## config.mk

```make
export PLATFORM = ihp-sg13g2
export DESIGN_NAME = adder_rr_scheduler_flat
export DESIGN_NICKNAME = d
export VERILOG_FILES = /design/src/rtl/adder_rr_scheduler_if.sv /design/src/rtl/adder_rr_scheduler.sv /design/src/flat_wrapper.sv
export SDC_FILE = /design/constraint.sdc
export NUM_CORES = 1
export LEC_CHECK = 0
export BUFFER_PORTS_ARGS = -buffer_cell sg13g2_buf_2
export CAP_MARGIN = 15
export CORE_MARGIN = 20
export CORE_UTILIZATION = 54
export DETAILED_ROUTE_END_ITERATION = 8
export PLACE_DENSITY = 0.95
export SYNTH_ARGS = -nofsm -noshare
export SYNTH_HDL_FRONTEND = slang
export SYNTH_SLANG_ARGS = --single-unit
```

## constraint.sdc

```tcl
create_clock -name clk -period 3 [get_ports clk]
set_input_delay 0.6 -clock clk [delete_from_list [all_inputs] [get_ports clk]]
set_output_delay 0.6 -clock clk [all_outputs]
set_load 0.03 [all_outputs]
```

## src/rtl/adder_rr_scheduler_if.sv

```systemverilog
`default_nettype none
// ============================================================================
// Module   : adder_rr_scheduler_if
// Brief    : Requester, response and adder-side signal bundle for the
//            round-robin adder scheduler.
// Revision : 1.0
// ============================================================================
interface adder_rr_scheduler_if #(
    parameter int W = 10,
    parameter int N = 4
);
    localparam int c_id_w = $clog2(N);

    logic [N-1:0]      req;
    logic [N*W-1:0]    a_in;
    logic [N*W-1:0]    b_in;
    logic [N-1:0]      gnt;
    logic              resp_valid;
    logic [c_id_w-1:0] resp_id;
    logic [W-1:0]      resp_y;
    logic              busy;
    logic              err_timeout;
    logic              err_spurious;
    logic              add_start;
    logic [W-1:0]      add_a;
    logic [W-1:0]      add_b;
    logic [W-1:0]      add_y;
    logic              add_valid;

    // Scheduler view
    modport master (
        input  req, a_in, b_in, add_y, add_valid,
        output gnt, resp_valid, resp_id, resp_y, busy,
               err_timeout, err_spurious, add_start, add_a, add_b
    );

    // Requesters plus adder view
    modport slave (
        output req, a_in, b_in, add_y, add_valid,
        input  gnt, resp_valid, resp_id, resp_y, busy,
               err_timeout, err_spurious, add_start, add_a, add_b
    );
endinterface
`default_nettype wire

```

## src/rtl/adder_rr_scheduler.sv

```systemverilog
`default_nettype none
// ============================================================================
// Module   : adder_rr_scheduler
// Brief    : Round-robin scheduler sharing one single-issue adder among N
//            requesters, with a no-valid watchdog and a spurious-valid flag.
// Revision : 1.0
// ============================================================================
module adder_rr_scheduler #(
    parameter int W       = 10,
    parameter int N       = 4,
    parameter int TIMEOUT = 4
) (
    input  wire logic           clk,
    input  wire logic           rst_n,
    adder_rr_scheduler_if.master bus
);
    localparam int c_id_w  = $clog2(N);
    localparam int c_cnt_w = $clog2(TIMEOUT) + 1;

    localparam logic [1:0] c_idle  = 2'd0;
    localparam logic [1:0] c_issue = 2'd1;
    localparam logic [1:0] c_wait  = 2'd2;

    localparam logic [c_cnt_w-1:0] c_cnt_last = c_cnt_w'(TIMEOUT - 1);
    localparam logic [c_id_w-1:0]  c_id_last  = c_id_w'(N - 1);

    logic [1:0]         r_state;
    logic [c_id_w-1:0]  r_ptr;
    logic [c_id_w-1:0]  r_id;
    logic [c_cnt_w-1:0] r_cnt;
    logic [N-1:0]       r_gnt;
    logic               r_start;
    logic [W-1:0]       r_a;
    logic [W-1:0]       r_b;
    logic               r_resp_valid;
    logic [c_id_w-1:0]  r_resp_id;
    logic [W-1:0]       r_resp_y;
    logic               r_busy;
    logic               r_err_to;
    logic               r_err_sp;

    logic [W-1:0]       w_a_arr [N];
    logic [W-1:0]       w_b_arr [N];
    logic               w_any;
    logic [c_id_w-1:0]  w_win;
    logic [c_id_w-1:0]  w_ptr_next;
    logic [N-1:0]       w_gnt;

    for (genvar i = 0; i < N; i++) begin : g_unpack
        assign w_a_arr[i] = bus.a_in[i*W +: W];
        assign w_b_arr[i] = bus.b_in[i*W +: W];
    end

    // First requester at or after the pointer, scanning upward with wrap
    always_comb begin
        w_any = 1'b0;
        w_win = '0;
        for (int k = 0; k < N; k++) begin
            int idx;
            idx = int'(r_ptr) + k;
            if (idx >= N) idx = idx - N;
            if (!w_any && bus.req[idx]) begin
                w_any = 1'b1;
                w_win = c_id_w'(idx);
            end
        end
    end

    always_comb begin
        w_gnt        = '0;
        w_gnt[w_win] = w_any;
        w_ptr_next   = (w_win == c_id_last) ? '0 : w_win + 1'b1;
    end

    always_ff @(posedge clk or negedge rst_n) begin
        if (!rst_n) begin
            r_state      <= c_idle;
            r_ptr        <= '0;
            r_id         <= '0;
            r_cnt        <= '0;
            r_gnt        <= '0;
            r_start      <= 1'b0;
            r_a          <= '0;
            r_b          <= '0;
            r_resp_valid <= 1'b0;
            r_resp_id    <= '0;
            r_resp_y     <= '0;
            r_busy       <= 1'b0;
            r_err_to     <= 1'b0;
            r_err_sp     <= 1'b0;
        end else begin
            r_gnt        <= '0;
            r_start      <= 1'b0;
            r_resp_valid <= 1'b0;

            if (bus.add_valid && (r_state != c_wait)) r_err_sp <= 1'b1;

            case (r_state)
                c_idle: begin
                    if (w_any) begin
                        r_gnt   <= w_gnt;
                        r_start <= 1'b1;
                        r_a     <= w_a_arr[w_win];
                        r_b     <= w_b_arr[w_win];
                        r_id    <= w_win;
                        r_ptr   <= w_ptr_next;
                        r_busy  <= 1'b1;
                        r_state <= c_issue;
                    end
                end
                c_issue: begin
                    r_cnt   <= '0;
                    r_state <= c_wait;
                end
                c_wait: begin
                    if (bus.add_valid) begin
                        r_resp_valid <= 1'b1;
                        r_resp_y     <= bus.add_y;
                        r_resp_id    <= r_id;
                        r_busy       <= 1'b0;
                        r_state      <= c_idle;
                    end else begin
                        r_cnt <= r_cnt + 1'b1;
                        // Abandon the op: the adder is presumed hung
                        if (r_cnt == c_cnt_last) begin
                            r_err_to <= 1'b1;
                            r_busy   <= 1'b0;
                            r_state  <= c_idle;
                        end
                    end
                end
                default: begin
                    r_busy  <= 1'b0;
                    r_state <= c_idle;
                end
            endcase
        end
    end

    assign bus.gnt          = r_gnt;
    assign bus.add_start    = r_start;
    assign bus.add_a        = r_a;
    assign bus.add_b        = r_b;
    assign bus.resp_valid   = r_resp_valid;
    assign bus.resp_id      = r_resp_id;
    assign bus.resp_y       = r_resp_y;
    assign bus.busy         = r_busy;
    assign bus.err_timeout  = r_err_to;
    assign bus.err_spurious = r_err_sp;
endmodule
`default_nettype wire

```

## src/flat_wrapper.sv

```systemverilog
// flat-port wrapper written by rule: the top's interface ports become plain ports
module adder_rr_scheduler_flat 
#(
    parameter int W       = 10,
    parameter int N       = 4,
    parameter int TIMEOUT = 4
)
  (clk, rst_n, bus_req, bus_a_in, bus_b_in, bus_add_y, bus_add_valid, bus_gnt, bus_resp_valid, bus_resp_id, bus_resp_y, bus_busy, bus_err_timeout, bus_err_spurious, bus_add_start, bus_add_a, bus_add_b);
  adder_rr_scheduler_if #(.W(W), .N(N)) bus_i ();
  input  wire logic clk;
  input  wire logic rst_n;
  input wire logic [$bits(bus_i.req)-1:0] bus_req;
  input wire logic [$bits(bus_i.a_in)-1:0] bus_a_in;
  input wire logic [$bits(bus_i.b_in)-1:0] bus_b_in;
  input wire logic [$bits(bus_i.add_y)-1:0] bus_add_y;
  input wire logic [$bits(bus_i.add_valid)-1:0] bus_add_valid;
  output wire logic [$bits(bus_i.gnt)-1:0] bus_gnt;
  output wire logic [$bits(bus_i.resp_valid)-1:0] bus_resp_valid;
  output wire logic [$bits(bus_i.resp_id)-1:0] bus_resp_id;
  output wire logic [$bits(bus_i.resp_y)-1:0] bus_resp_y;
  output wire logic [$bits(bus_i.busy)-1:0] bus_busy;
  output wire logic [$bits(bus_i.err_timeout)-1:0] bus_err_timeout;
  output wire logic [$bits(bus_i.err_spurious)-1:0] bus_err_spurious;
  output wire logic [$bits(bus_i.add_start)-1:0] bus_add_start;
  output wire logic [$bits(bus_i.add_a)-1:0] bus_add_a;
  output wire logic [$bits(bus_i.add_b)-1:0] bus_add_b;
  assign bus_i.req = bus_req;
  assign bus_i.a_in = bus_a_in;
  assign bus_i.b_in = bus_b_in;
  assign bus_i.add_y = bus_add_y;
  assign bus_i.add_valid = bus_add_valid;
  assign bus_gnt = bus_i.gnt;
  assign bus_resp_valid = bus_i.resp_valid;
  assign bus_resp_id = bus_i.resp_id;
  assign bus_resp_y = bus_i.resp_y;
  assign bus_busy = bus_i.busy;
  assign bus_err_timeout = bus_i.err_timeout;
  assign bus_err_spurious = bus_i.err_spurious;
  assign bus_add_start = bus_i.add_start;
  assign bus_add_a = bus_i.add_a;
  assign bus_add_b = bus_i.add_b;
  adder_rr_scheduler #(.W(W), .N(N), .TIMEOUT(TIMEOUT)) u_core (.clk(clk), .rst_n(rst_n), .bus(bus_i));
endmodule
```

== Word-level counts from Yosys, hierarchy flattened ==
Index checks and enable logic that the tools add are counted.

* Bits in writable memories: 0
* Latch bits: 0
* Word-level logic and storage cells: 111
* Flip-flop bits (word level): 50
* Bits in read-only memories: 0
* Memories kept: 0
* Input bits: 97

* Bitwise gates (word level): 4
* $mul: 0
* Multiplexer cells: 49
* Divide/modulo/power cells: 0
* Shift-type cells: 0
* Reduce and logical (&&, ||, !) cells: 16
* Add/sub/neg operators: 9
* Equal/unequal tests: 8
* $lt $le $gt $ge: 11

{| class="wikitable"
|+ Operators with widths
! cell !! count
|-
| $lt A32 B4 Y1 const B || 4
|-
| $mux W32 || 4
|-
| $ge A32 B4 Y1 const B || 3
|-
| $sub A32 B4 Y32 const B || 3
|-
| $bmux W10 S2 || 2
|-
| $mux W10 || 4
|-
| $mux W1 || 20
|-
| $mux W2 || 8
|-
| $bmux W1 S2 || 4
|-
| $mux W4 || 2
|-
| $reduce_and A2 Y1 || 4
|-
| $add A2 B2 Y3 const B || 2
|-
| $pmux W2 S3 || 1
|-
| $pmux W3 S2 || 1
|-
| $reduce_and A3 Y1 || 2
|-
| $logic_and A1 B1 Y1 || 5
|-
| $and A4 B4 Y4 || 1
|-
| $eq A2 B2 Y1 const B || 2
|-
| $ne A2 B2 Y1 const B || 2
|-
| $sub A2 B3 Y4 const B || 1
|-
| $add A2 B1 Y3 const B || 1
|-
| $add A3 B1 Y3 const B || 1
|-
| $eq A3 B2 Y1 const B || 1
|-
| $ge A2 B3 Y1 const B || 1
|-
| other kinds (15) || 18
|}

== Longest topological paths before layout ==
Gate-level depths: netlist (run 1).

* Word-level depth: 22
* Mapped depth: 9
* Mapped depth without buffers: 6

== Worst setup path after synthesis (run 1) ==
OpenSTA, ideal clock, no wires.

* Path type: input -> register
* Start point: input bus_req[0]
* End point: register u_core.r_a[2], in the netlist u_core.bus.add_a[2]
* Data required time: 2.881 ns
* Setup slack: 1.480 ns
* Stages: 7
* Setup time: 0.119 ns
* Arrival: 1.401 ns
* Cell sequence: buf_2 and2_1 a221oi_1 buf_4 buf_16 mux2_1 a21o_1

* Cells in the longest elaborated chain, start to end: 17
* Elaborated cells between the ends (all ways): 31
* Classes of those cells: mux: 23; bitwise: 1; reduce/logical: 7

{| class="wikitable"
|+ Ends and longest elaborated chain
! what !! RTL line !! text
|-
| from (decl) || flat_wrapper.sv:12 || <nowiki>input wire logic [$bits(bus_i.req)-1:0] bus_req;</nowiki>
|-
| $bmux W1 S2 || adder_rr_scheduler.sv:62 || <nowiki>if (!w_any && bus.req[idx]) begin</nowiki>
|-
| $mux W1 (not written as such) (2 in a row) || adder_rr_scheduler.sv:62 ||
|-
| $mux W1 || adder_rr_scheduler.sv:62 ||
|-
| $logic_not A1 Y1 || adder_rr_scheduler.sv:62 ||
|-
| $logic_and A1 B1 Y1 || adder_rr_scheduler.sv:62 ||
|-
| $mux W1 || adder_rr_scheduler.sv:62 ||
|-
| $logic_not A1 Y1 || adder_rr_scheduler.sv:62 ||
|-
| $logic_and A1 B1 Y1 || adder_rr_scheduler.sv:62 ||
|-
| $mux W1 || adder_rr_scheduler.sv:62 ||
|-
| $logic_not A1 Y1 || adder_rr_scheduler.sv:62 ||
|-
| $logic_and A1 B1 Y1 || adder_rr_scheduler.sv:62 ||
|-
| $mux W2 || adder_rr_scheduler.sv:62 ||
|-
| $not A2 Y3 (not written as such) || adder_rr_scheduler.sv:103 || <nowiki>r_a <= w_a_arr[w_win];</nowiki>
|-
| $bmux W10 S2 || adder_rr_scheduler.sv:103 ||
|-
| $mux W10 (not written as such) (2 in a row) || adder_rr_scheduler.sv:103 ||
|-
| to (signal assigned) || adder_rr_scheduler.sv:103 ||
|-
| to (decl) || adder_rr_scheduler.sv:33 || <nowiki>logic [W-1:0] r_a;</nowiki>
|}

Parallel ways exist; a longest one is shown, timed or not. The select of a mux whose other input is x is not followed.
A chain may end at the register's enable or synchronous reset.

== Worst setup path in the final report (run 1) ==
* Start point: input bus_req[3]
* End point: register u_core.r_a[6], in the netlist u_core.bus.add_a[6]

The elaborated chain is that of the path after synthesis.

==> impl_metrics.tcl, run 1 <==
set metrics [dict create \
    status "complete, no violations" \
    num_vias 3059 \
    wl_um 14400 \
    wl_per_cell_um 29.0 \
    drtIter0Drc 244 \
    vdd_drop_max_mv 3.39 \
    synth_cell_types 27 \
    maxCapViolations 0 \
    via_per_inst 6.15 \
    cts.path.max_buffers 2 \
    period_needed_ns 1.98 \
    worst_pin_slew_ns 0.611 \
    gr-total-overflow 0 \
    nets 590 \
    synth_comb_area_leader "compound AO/OA/AOI/OAI gates" \
    die_y_um 140 \
    final_cell_mix "buf_2 (137), nor2_1 (56), dfrbpq_1 (50)" \
    antenna_found_initial 0 \
    fin_crit_sh_pct 65.8 \
    ys_seq_area_share_pct 45.0 \
    grt_util_metal4_pct 0 \
    synth_nets 432 \
    hpwl_um 11900 \
    firstDrtPassIters 4 \
    p_leak_uw 0.212 \
    start_util_pct 57.7 \
    critical_path_required_ns 3.12 \
    skew_ns 0.00464 \
    endpoint_kind "flop" \
    rows 25 \
    regArea_mm2 0.00245 \
    syn_inst 335 \
    cts_resized 0 \
    area_delta_synth_final_pct 24.7 \
    cts.htree.levels 3 \
    rsz0062_at_grt "false" \
    synth_xor_area_share_pct 0.266 \
    io_buffers 137 \
    cts_hold_buf 0 \
    core_mm2 0.00943 \
    layout_commonest_cell "buf_2" \
    synthFlopType "dfrbpq_1" \
    busiest_layer "Metal2" \
    yosys_warnings 1 \
    pin_count 138 \
    grt_usage_pct 9.79 \
    ant_nets 0 \
    post-route-drc-count 0 \
    first_global_vias 3097 \
    multi_input_area_mm2 0.00261 \
    cp-start-kind "input pin" \
    gp_congestion 0.595 \
    cts.clk_slew.worst_paths_ns 0.05 \
    crit_arrival_ns 2.09 \
    setup_tns_ns 0 \
    hold_slack_ns 0.290 \
    stdcell_area_mm2 0.00679 \
    synth_compound_area_share_pct 18.4 \
    cts_tree "built" \
    fmax_mhz 506 \
    die_w_um 140 \
    setup_viol 0 \
    power.density_mw_per_mm2 443 \
    hold_class "reg -> reg" \
    finalMaxSlewViolations 0 \
    drive_above_1_share_pct 29.8 \
    cts-root-buf "buf_4" \
    worstSkewPairLatency_ns 0.23 \
    ys_ff_latch 50 \
    antenna-diode-count 0 \
    path_max_fanout 8 \
    drv_fanout 0 \
    crit_type "in -> reg" \
    synth.area.mux_share_pct 11.3 \
    fillers 444 \
    total_power_uw 3010 \
    grt_max_degree 9 \
    taps 0 \
    metal3_usage_pct 13.7 \
    use_metal2_pct 27.1 \
    cts_setup_buffers 0 \
    slew-limit-headroom_pct 75.6 \
    hold_viol_final 0 \
    synth-simple-area-share_pct 17.8 \
    netlist_area_mm2 0.00545 \
    grt_pass1_wl_um 21300 \
    post_dp_cell_area_mm2 0.00663 \
    avgSynthCellArea_um2 16.3 \
    die_area_mm2 0.0197 \
    cts_buffers 9 \
    cts.sinks 50 \
]
-- cells by family after synthesis --
logic type | count (synthesis)
simple gates | 121
compound gates | 90
flops | 50
buf+inv | 39
mux | 34
xor+xnor | 1
-- Yosys cell counts (4+ instances only) --
master,count,area [µm²]
and2_1,4,36.3
nor2b_1,8,72.6
dfrbpq_1,50,2450
o21ai_1,12,109
a21oi_1,34,308
buf_1,8,58.1
nor2_1,56,406
nand2_1,24,174
a21o_1,23,292
buf_2,11,99.8
nand2b_1,14,127
a221oi_1,18,261
nor3_1,4,36.3
inv_1,13,70.8
mux2_1,34,617
or2_1,4,36.3
-- stage by stage --
stage	cells	setup WS, ns	utilization (%)
detailed placement	482	0.780	70.3
global placement	482	0.850	70.3
finish	497	1.02	72.0
floorplan	335	1.48	-
global route	497	0.946	72.0
CTS	497	1.02	72.0
-- critical path: stages --
cell	delay, ns
buf_2	0.09
buf_1	0.15
o21ai_1	0.07
a221oi_1	0.52
buf_1	0.33
mux2_1	0.22
a21o_1	0.11
-- layout make-up --
| class | instances | area share (%) |
|---|---|---|
| Clock inverter | 6 | 0.481 |
| Inverter | 14 | 1.15 |
| Sequential cell | 50 | 36.1 |
| Multi-Input combinational cell | 246 | 38.4 |
| Clock buffer | 9 | 1.92 |
| Timing Repair Buffer | 172 | 22.0 |
-- final timing paths --
path	from	to	slack (ns)	depth (start not counted)
max in group asynchronous	rst_n	u_core.bus.add_a[3]	1.63	4
min	u_core.bus.err_timeout	u_core.bus.err_timeout	0.29	1
min reg2reg	u_core.bus.err_timeout	u_core.bus.err_timeout	0.29	1
min in group asynchronous	rst_n	u_core.bus.err_timeout	0.56	1
max reg2reg	u_core.r_ptr[1]	u_core.bus.add_a[6]	1.19	6
max	bus_req[3]	u_core.bus.add_a[6]	1.02	7
-- registers in the layout (all words and copies together) (netlist names) --
name,cells
u_core.bus.err_timeout,1
u_core.r_id,2
u_core.bus.resp_y,10
u_core.r_ptr,2
u_core.bus.resp_id,2
u_core.bus.add_start,1
u_core.bus.gnt,4
u_core.bus.err_spurious,1
u_core.r_state,2
u_core.bus.resp_valid,1
u_core.bus.add_b,10
u_core.bus.busy,1
u_core.r_cnt,3
u_core.bus.add_a,10
-- report_power, final --
| part | internal [µW] | switching [µW] | total [µW] |
|---|---|---|---|
| clock | 117 | 157 | 275 |
| combinational | 549 | 781 | 1330 |
| sequential | 1300 | 106 | 1410 |
| total | 1970 | 1040 | 3010 |
-- layer usage --
layer	share of wire (%)	routed length [µm]
Metal5	0.042	6
Metal4	5.2	756
Metal3	40	5820
Metal2	54	7830
No activity file was read; power rests on OpenSTA's default activity.
==> inputs of run 2 (changes only) <==
- ABC_AREA: not set -> 1
- CORE_UTILIZATION: 54 -> 45
- PLACE_DENSITY: 0.95 -> 0.89
- clock period: 3 -> 1.58 ns (I/O delays scaled with it)
==> run 2 against run 1 <==
  * Sequential cell count is the same
  * First-iteration DRC count grew 8.2%
  * Non-clock buffer count grew 21
  * Worst setup slack lost 0.98 ns
  * Critical path depth grew 3
  * Routed wire length shrank 1.2%
  * Final cell count grew 10%
  * Synthesized area shrank 5.8%
  * Via count shrank 0.36%
  * Core utilization shrank 7.5 points
  * Final area grew 3.3%
  * Clock skew is essentially flat
  * Critical endpoint is now u_core.bus.add_b[6]
==> impl_metrics.tcl, run 2 <==
set metrics [dict create \
    start_util_pct 47.2 \
    drtIter0Drc 264 \
    pin_count 138 \
    drv_fanout 0 \
    post-route-drc-count 0 \
    hold_viol_final 0 \
    io_buffers 137 \
    rsz0062_at_grt "true" \
    yosys_warnings 1 \
    first_global_vias 3192 \
    path_max_fanout 7 \
    via_per_inst 5.56 \
    grt_usage_pct 8.71 \
    syn_inst 360 \
    synthFlopType "dfrbpq_1" \
    path_common_cell "nor2_2" \
    synth_area_leaders "dfrbpq_1 (48%), nand3_1 (13%), nand2_1 (7.6%)" \
    wl_um 14200 \
    slew-limit-headroom_pct 86.6 \
    cts_hold_buf 0 \
    hpwl_um 11900 \
    area_delta_synth_final_pct 36.6 \
    dp_cells 527 \
    cts_tree "built" \
    ant_nets 0 \
    nets 641 \
    final_cell_mix "buf_2 (143), nand3_1 (73), dfrbpq_1 (49)" \
    firstDrtPassIters 4 \
    cts.clk_slew.worst_paths_ns 0.05 \
    antenna_found_initial 0 \
    synth_cell_types 23 \
    fin_crit_sh_pct 97.3 \
    netlist_area_mm2 0.00513 \
    ys_ff_latch 50 \
    taps 0 \
    layoutNonFillerInstCount 548 \
    num_vias 3048 \
    grt_max_degree 9 \
    cp-start-kind "flop" \
    cpPeakStageDelay_ns 0.27 \
    worst_pin_slew_ns 0.336 \
    crit_arrival_ns 1.65 \
    wl_metal4_um 662 \
    crit_family "simple AND/OR/NAND/NOR gates" \
    ys_seq_area_share_pct 47.7 \
    endpoint_kind "flop" \
    layout_commonest_cell "buf_2" \
    rrSetupSlack_ns 0.04 \
    wl_metal2_um 6870 \
    period_needed_ns 1.54 \
    gp_congestion 0.644 \
    finalMaxSlewViolations 0 \
    die_w_um 147 \
    cts.sinks 50 \
    cts.path.max_buffers 2 \
    hold_class "in -> reg" \
    synth_top_area_share_pct 47.7 \
    die_y_um 147 \
    critical_path_required_ns 1.69 \
    setup_viol 0 \
    fmax_mhz 650 \
    synth_nets 457 \
    avgSynthCellArea_um2 14.3 \
    cts_buffers 9 \
    cts.htree.levels 3 \
    status "complete, no violations" \
    antenna-diode-count 0 \
    netlist_top_cells_count "nand3_1 (73), nand2_1 (54), nor2_1 (51)" \
    topRoutingLayerUsed "Metal4" \
    critical_path_buf_inv_count 2 \
    maxCapViolations 0 \
    drive_above_1_share_pct 35.8 \
    synthMostInstantiatedCell "nand3_1" \
    wl_metal3_um 6700 \
    die_area_mm2 0.0216 \
    grt_pass1_wl_um 21100 \
    rows 27 \
    synth_top_area_cell "dfrbpq_1" \
    path_cells "xnor2_1 -> nor2_2 -> o21ai_1 -> nand3_1 -> buf_8 -> nor2_2 -> buf_2 -> nand2_2 -> nor2b_2 -> a21oi_1" \
    crit_slowest_cell "dfrbpq_1" \
    wl_per_cell_um 26.0 \
    gr-total-overflow 0 \
    cts-root-buf "buf_4" \
    skew_ns 0.00455 \
    crit_type "reg -> reg" \
    worstSkewPairLatency_ns 0.23 \
    core_mm2 0.0109 \
]
==> run 2: cell types whose count changed after synthesis, sizes merged, moves of 17 or more <==
cell	delta
a221oi	-18
nand2	+31
nor2b	+17
a21o	-20
nand3	+71
mux2	-23
==> run 2: area by class of cell <==
cell class / instances / area [µm²]
Clock buffer: 9 / 131
Clock inverter: 6 / 32.7
Fill cell: 570 / 3860
Inverter: 23 / 134
Multi-Input combinational cell: 267 / 2470
Sequential cell: 50 / 2450
Timing Repair Buffer: 193 / 1800
==> run 2: what timing repair did <==
item | 4_1_cts | 5_1_grt
endpoints found under the setup margin | 10 | 27
setup buffers | 0 | 6
gates resized for setup | 1 | 41
pin swaps | 0 | 9
==> run 2: cell families after synthesis <==
logic type      after synthesis  share of synthesized area (%)
flops                        50                           47.7
simple gates                222                           35.7
buf+inv                      43                           6.25
compound gates               32                           5.87
xor+xnor                      2                          0.565
mux                          11                           3.89
==> run 2: path summary, 6_finish.rpt <==
path	start	endpoint	cells after the start
max	u_core.r_ptr[1]	u_core.bus.add_b[6]	10
min reg2reg	u_core.bus.err_timeout	u_core.bus.err_timeout	1
max reg2reg	u_core.r_ptr[1]	u_core.bus.add_b[6]	10
min	bus_add_y[6]	u_core.bus.resp_y[6]	2
min in group asynchronous	rst_n	u_core.bus.add_a[9]	1
max in group asynchronous	rst_n	u_core.bus.resp_y[5]	3
==> run 2: worst reg2reg max path, stage by stage, from the launching register on <==
cell and delay (ns):
dfrbpq_1 0.27, xnor2_1 0.18, nor2_2 0.08, o21ai_1 0.13, nand3_1 0.16, buf_8 0.13, nor2_2 0.13, buf_2 0.14
nand2_2 0.06, nor2b_2 0.09, a21oi_1 0.06
==> run 2: metrics by stage <==
stage | cell area, µm² | util (%) | hold slack (ns) | setup TNS, ns | setup WS [ns]
after floorplan | 5130 | - | 0.270 | 0 | 0.205
final | 7010 | 64.5 | 0.280 | 0 | 0.0420
after global placement | 6630 | 60.9 | 0.271 | 0 | 0.0317
after detailed placement | 6630 | 60.9 | 0.282 | -0.414 | -0.0463
after global routing | 7010 | 64.5 | 0.258 | -1.13 | -0.0908
after CTS | 6790 | 62.5 | 0.271 | 0 | 0.00311
==> run 2: metal layers <==
| layer | vias to the layer above | global-route usage, % |
|---|---|---|
| Metal4 | 0 | 0.516 |
| Metal1 | 1598 | - |
| Metal2 | 1360 | 20.2 |
| Metal5 | - | 0 |
| Metal3 | 90 | 14.8 |
Power of run 2 is not shown: default switching activity piles up to over one toggle a cycle in this logic, so the estimate is an artifact.
==> inputs of run 3 (changes only) <==
- PLACE_DENSITY: 0.89 -> 0.77
==> run 3 against run 2 <==
  * Clock skew is 0.0011 ns lower
  * Global-route usage is 0.093 points lower
  * Sequential share of layout area is 1.4 points lower
  * Final cell count is 1.8% higher
  * Routed wire length is 0.30% higher
  * Die area stayed put
  * Fmax is 0.90% higher
  * Non-clock buffer count is 10 higher
==> impl_metrics.tcl, run 3 (synthesized netlist as in run 2, its figures left out) <==
set metrics [dict create \
    hold_slack_ns 0.280 \
    skew_ns 0.00342 \
    rows 27 \
    hold_viol_final 0 \
    antenna_found_initial 0 \
    die_w_um 147 \
    crit_family "simple AND/OR/NAND/NOR gates" \
    worst_pin_slew_ns 0.431 \
    status "complete, no violations" \
    worstSkewPairLatency_ns 0.23 \
    core_mm2 0.0109 \
    grt_pass1_wl_um 20800 \
    crit_arrival_ns 1.64 \
    fin_crit_sh_pct 96.5 \
    cts-root-buf "buf_4" \
    cts.clk_slew.worst_paths_ns 0.05 \
    endpoint_kind "flop" \
    wl_metal2_um 7100 \
    first_global_vias 3115 \
    die_area_mm2 0.0216 \
    num_vias 3173 \
    critical_path_buf_inv_count 5 \
    ant_nets 0 \
    finalMaxSlewViolations 0 \
    path_max_fanout 8 \
    crit_type "reg -> reg" \
    rsz0062_at_grt "true" \
    io_buffers 137 \
    cts_tree "built" \
    wl_metal4_um 426 \
    grt_usage_pct 8.62 \
    start_util_pct 47.2 \
    whs_path_depth 2 \
    taps 0 \
    gp_congestion 0.620 \
    maxCapViolations 0 \
    wl_um 14300 \
    setup_viol 0 \
    area_delta_synth_final_pct 42.5 \
    cpPeakStageDelay_ns 0.27 \
    crit_slowest_cell "dfrbpq_2" \
    path_cells "buf_8 -> nand2_2 -> inv_2 -> nor2_2 -> nor2_2 -> nor2_2 -> buf_2 -> nand2_2 -> nand3_1 -> nand2_2 -> buf_4 -> buf_4 -> nand3_1 -> nand3_1 -> nor2b_1 -> nor2_1" \
    worstHoldStart "bus_add_y[2]" \
    layout_commonest_cell "buf_2" \
    die_y_um 147 \
    antenna-diode-count 0 \
    drtIter0Drc 197 \
    pin_count 138 \
    regToRegStartpoint "u_core.r_ptr[0]" \
    drv_fanout 0 \
    via_per_inst 5.69 \
    cts.sinks 50 \
    hpwl_um 11700 \
    min_to "u_core.bus.resp_y[2]" \
    slew-limit-headroom_pct 82.8 \
    rrSetupSlack_ns 0.06 \
    rr_endpoint "u_core.bus.add_b[9]" \
    cts.path.max_buffers 2 \
    wl_metal3_um 6750 \
    period_needed_ns 1.52 \
    cts_hold_buf 0 \
    ff2ff_path_depth 16 \
    critical_path_required_ns 1.70 \
    cts.htree.levels 3 \
    final_cell_mix "buf_2 (147), nand3_1 (73), dfrbpq_1 (49)" \
    firstDrtPassIters 4 \
    gr-total-overflow 0 \
    nets 651 \
    cp-start-kind "flop" \
    wl_per_cell_um 25.6 \
    cts_buffers 9 \
    fmax_mhz 656 \
    grt_max_degree 9 \
    hold_class "in -> reg" \
    post-route-drc-count 0 \
    drive_above_1_share_pct 40.3 \
]
[run 3: worst max path at each step]
stage,startpoint,to,cells past startpoint
3_5_place_dp,bus_req[2],u_core.bus.add_a[2],13
4_1_cts,u_core.r_ptr[0],u_core.bus.add_a[4],16
2_1_floorplan,bus_req[0],u_core.bus.add_a[2],14
6_report,u_core.r_ptr[0],u_core.bus.add_b[9],16
3_3_place_gp,bus_req[2],u_core.bus.add_a[6],15
5_1_grt,u_core.r_ptr[0],u_core.bus.add_a[7],13
[run 3: stage by stage]
stage | util [%] | setup slack, ns | cells | area, µm² | setup TNS (ns)
finish | 67.3 | 0.0557 | 558 | 7320 | 0
floorplan | - | 0.205 | 360 | 5130 | 0
global route | 67.3 | -0.0509 | 558 | 7320 | -0.411
global placement | 61.7 | -0.0365 | 534 | 6710 | -0.410
CTS | 63.3 | 0.0179 | 549 | 6890 | 0
detailed placement | 61.7 | -0.137 | 534 | 6710 | -1.84
[run 3: timing repair]
action	CTS	global route
gates resized for setup	3	66
setup endpoints to repair	21	22
pin swaps	0	18
setup buffers	0	11
endpoints found under the hold margin	0	0
gates cloned	0	0
[run 3: final cells by class]
type	count	area, µm²
flip-flops and latches	50	2450
fillers	564	3560
multi-input cells	267	2520
clock buffers	9	131
clock inverters	6	32.7
repair buffers	203	2040
inverters	23	136
[run 3: layer usage]
| metal | global-route usage, % | share of wire (%) |
|---|---|---|
| Metal4 | 0.129 | 3.0 |
| Metal2 | 20.2 | 50 |
| Metal5 | 0 | 0.091 |
| Metal3 | 14.8 | 47 |
Power of run 3 is left out for the same reason.
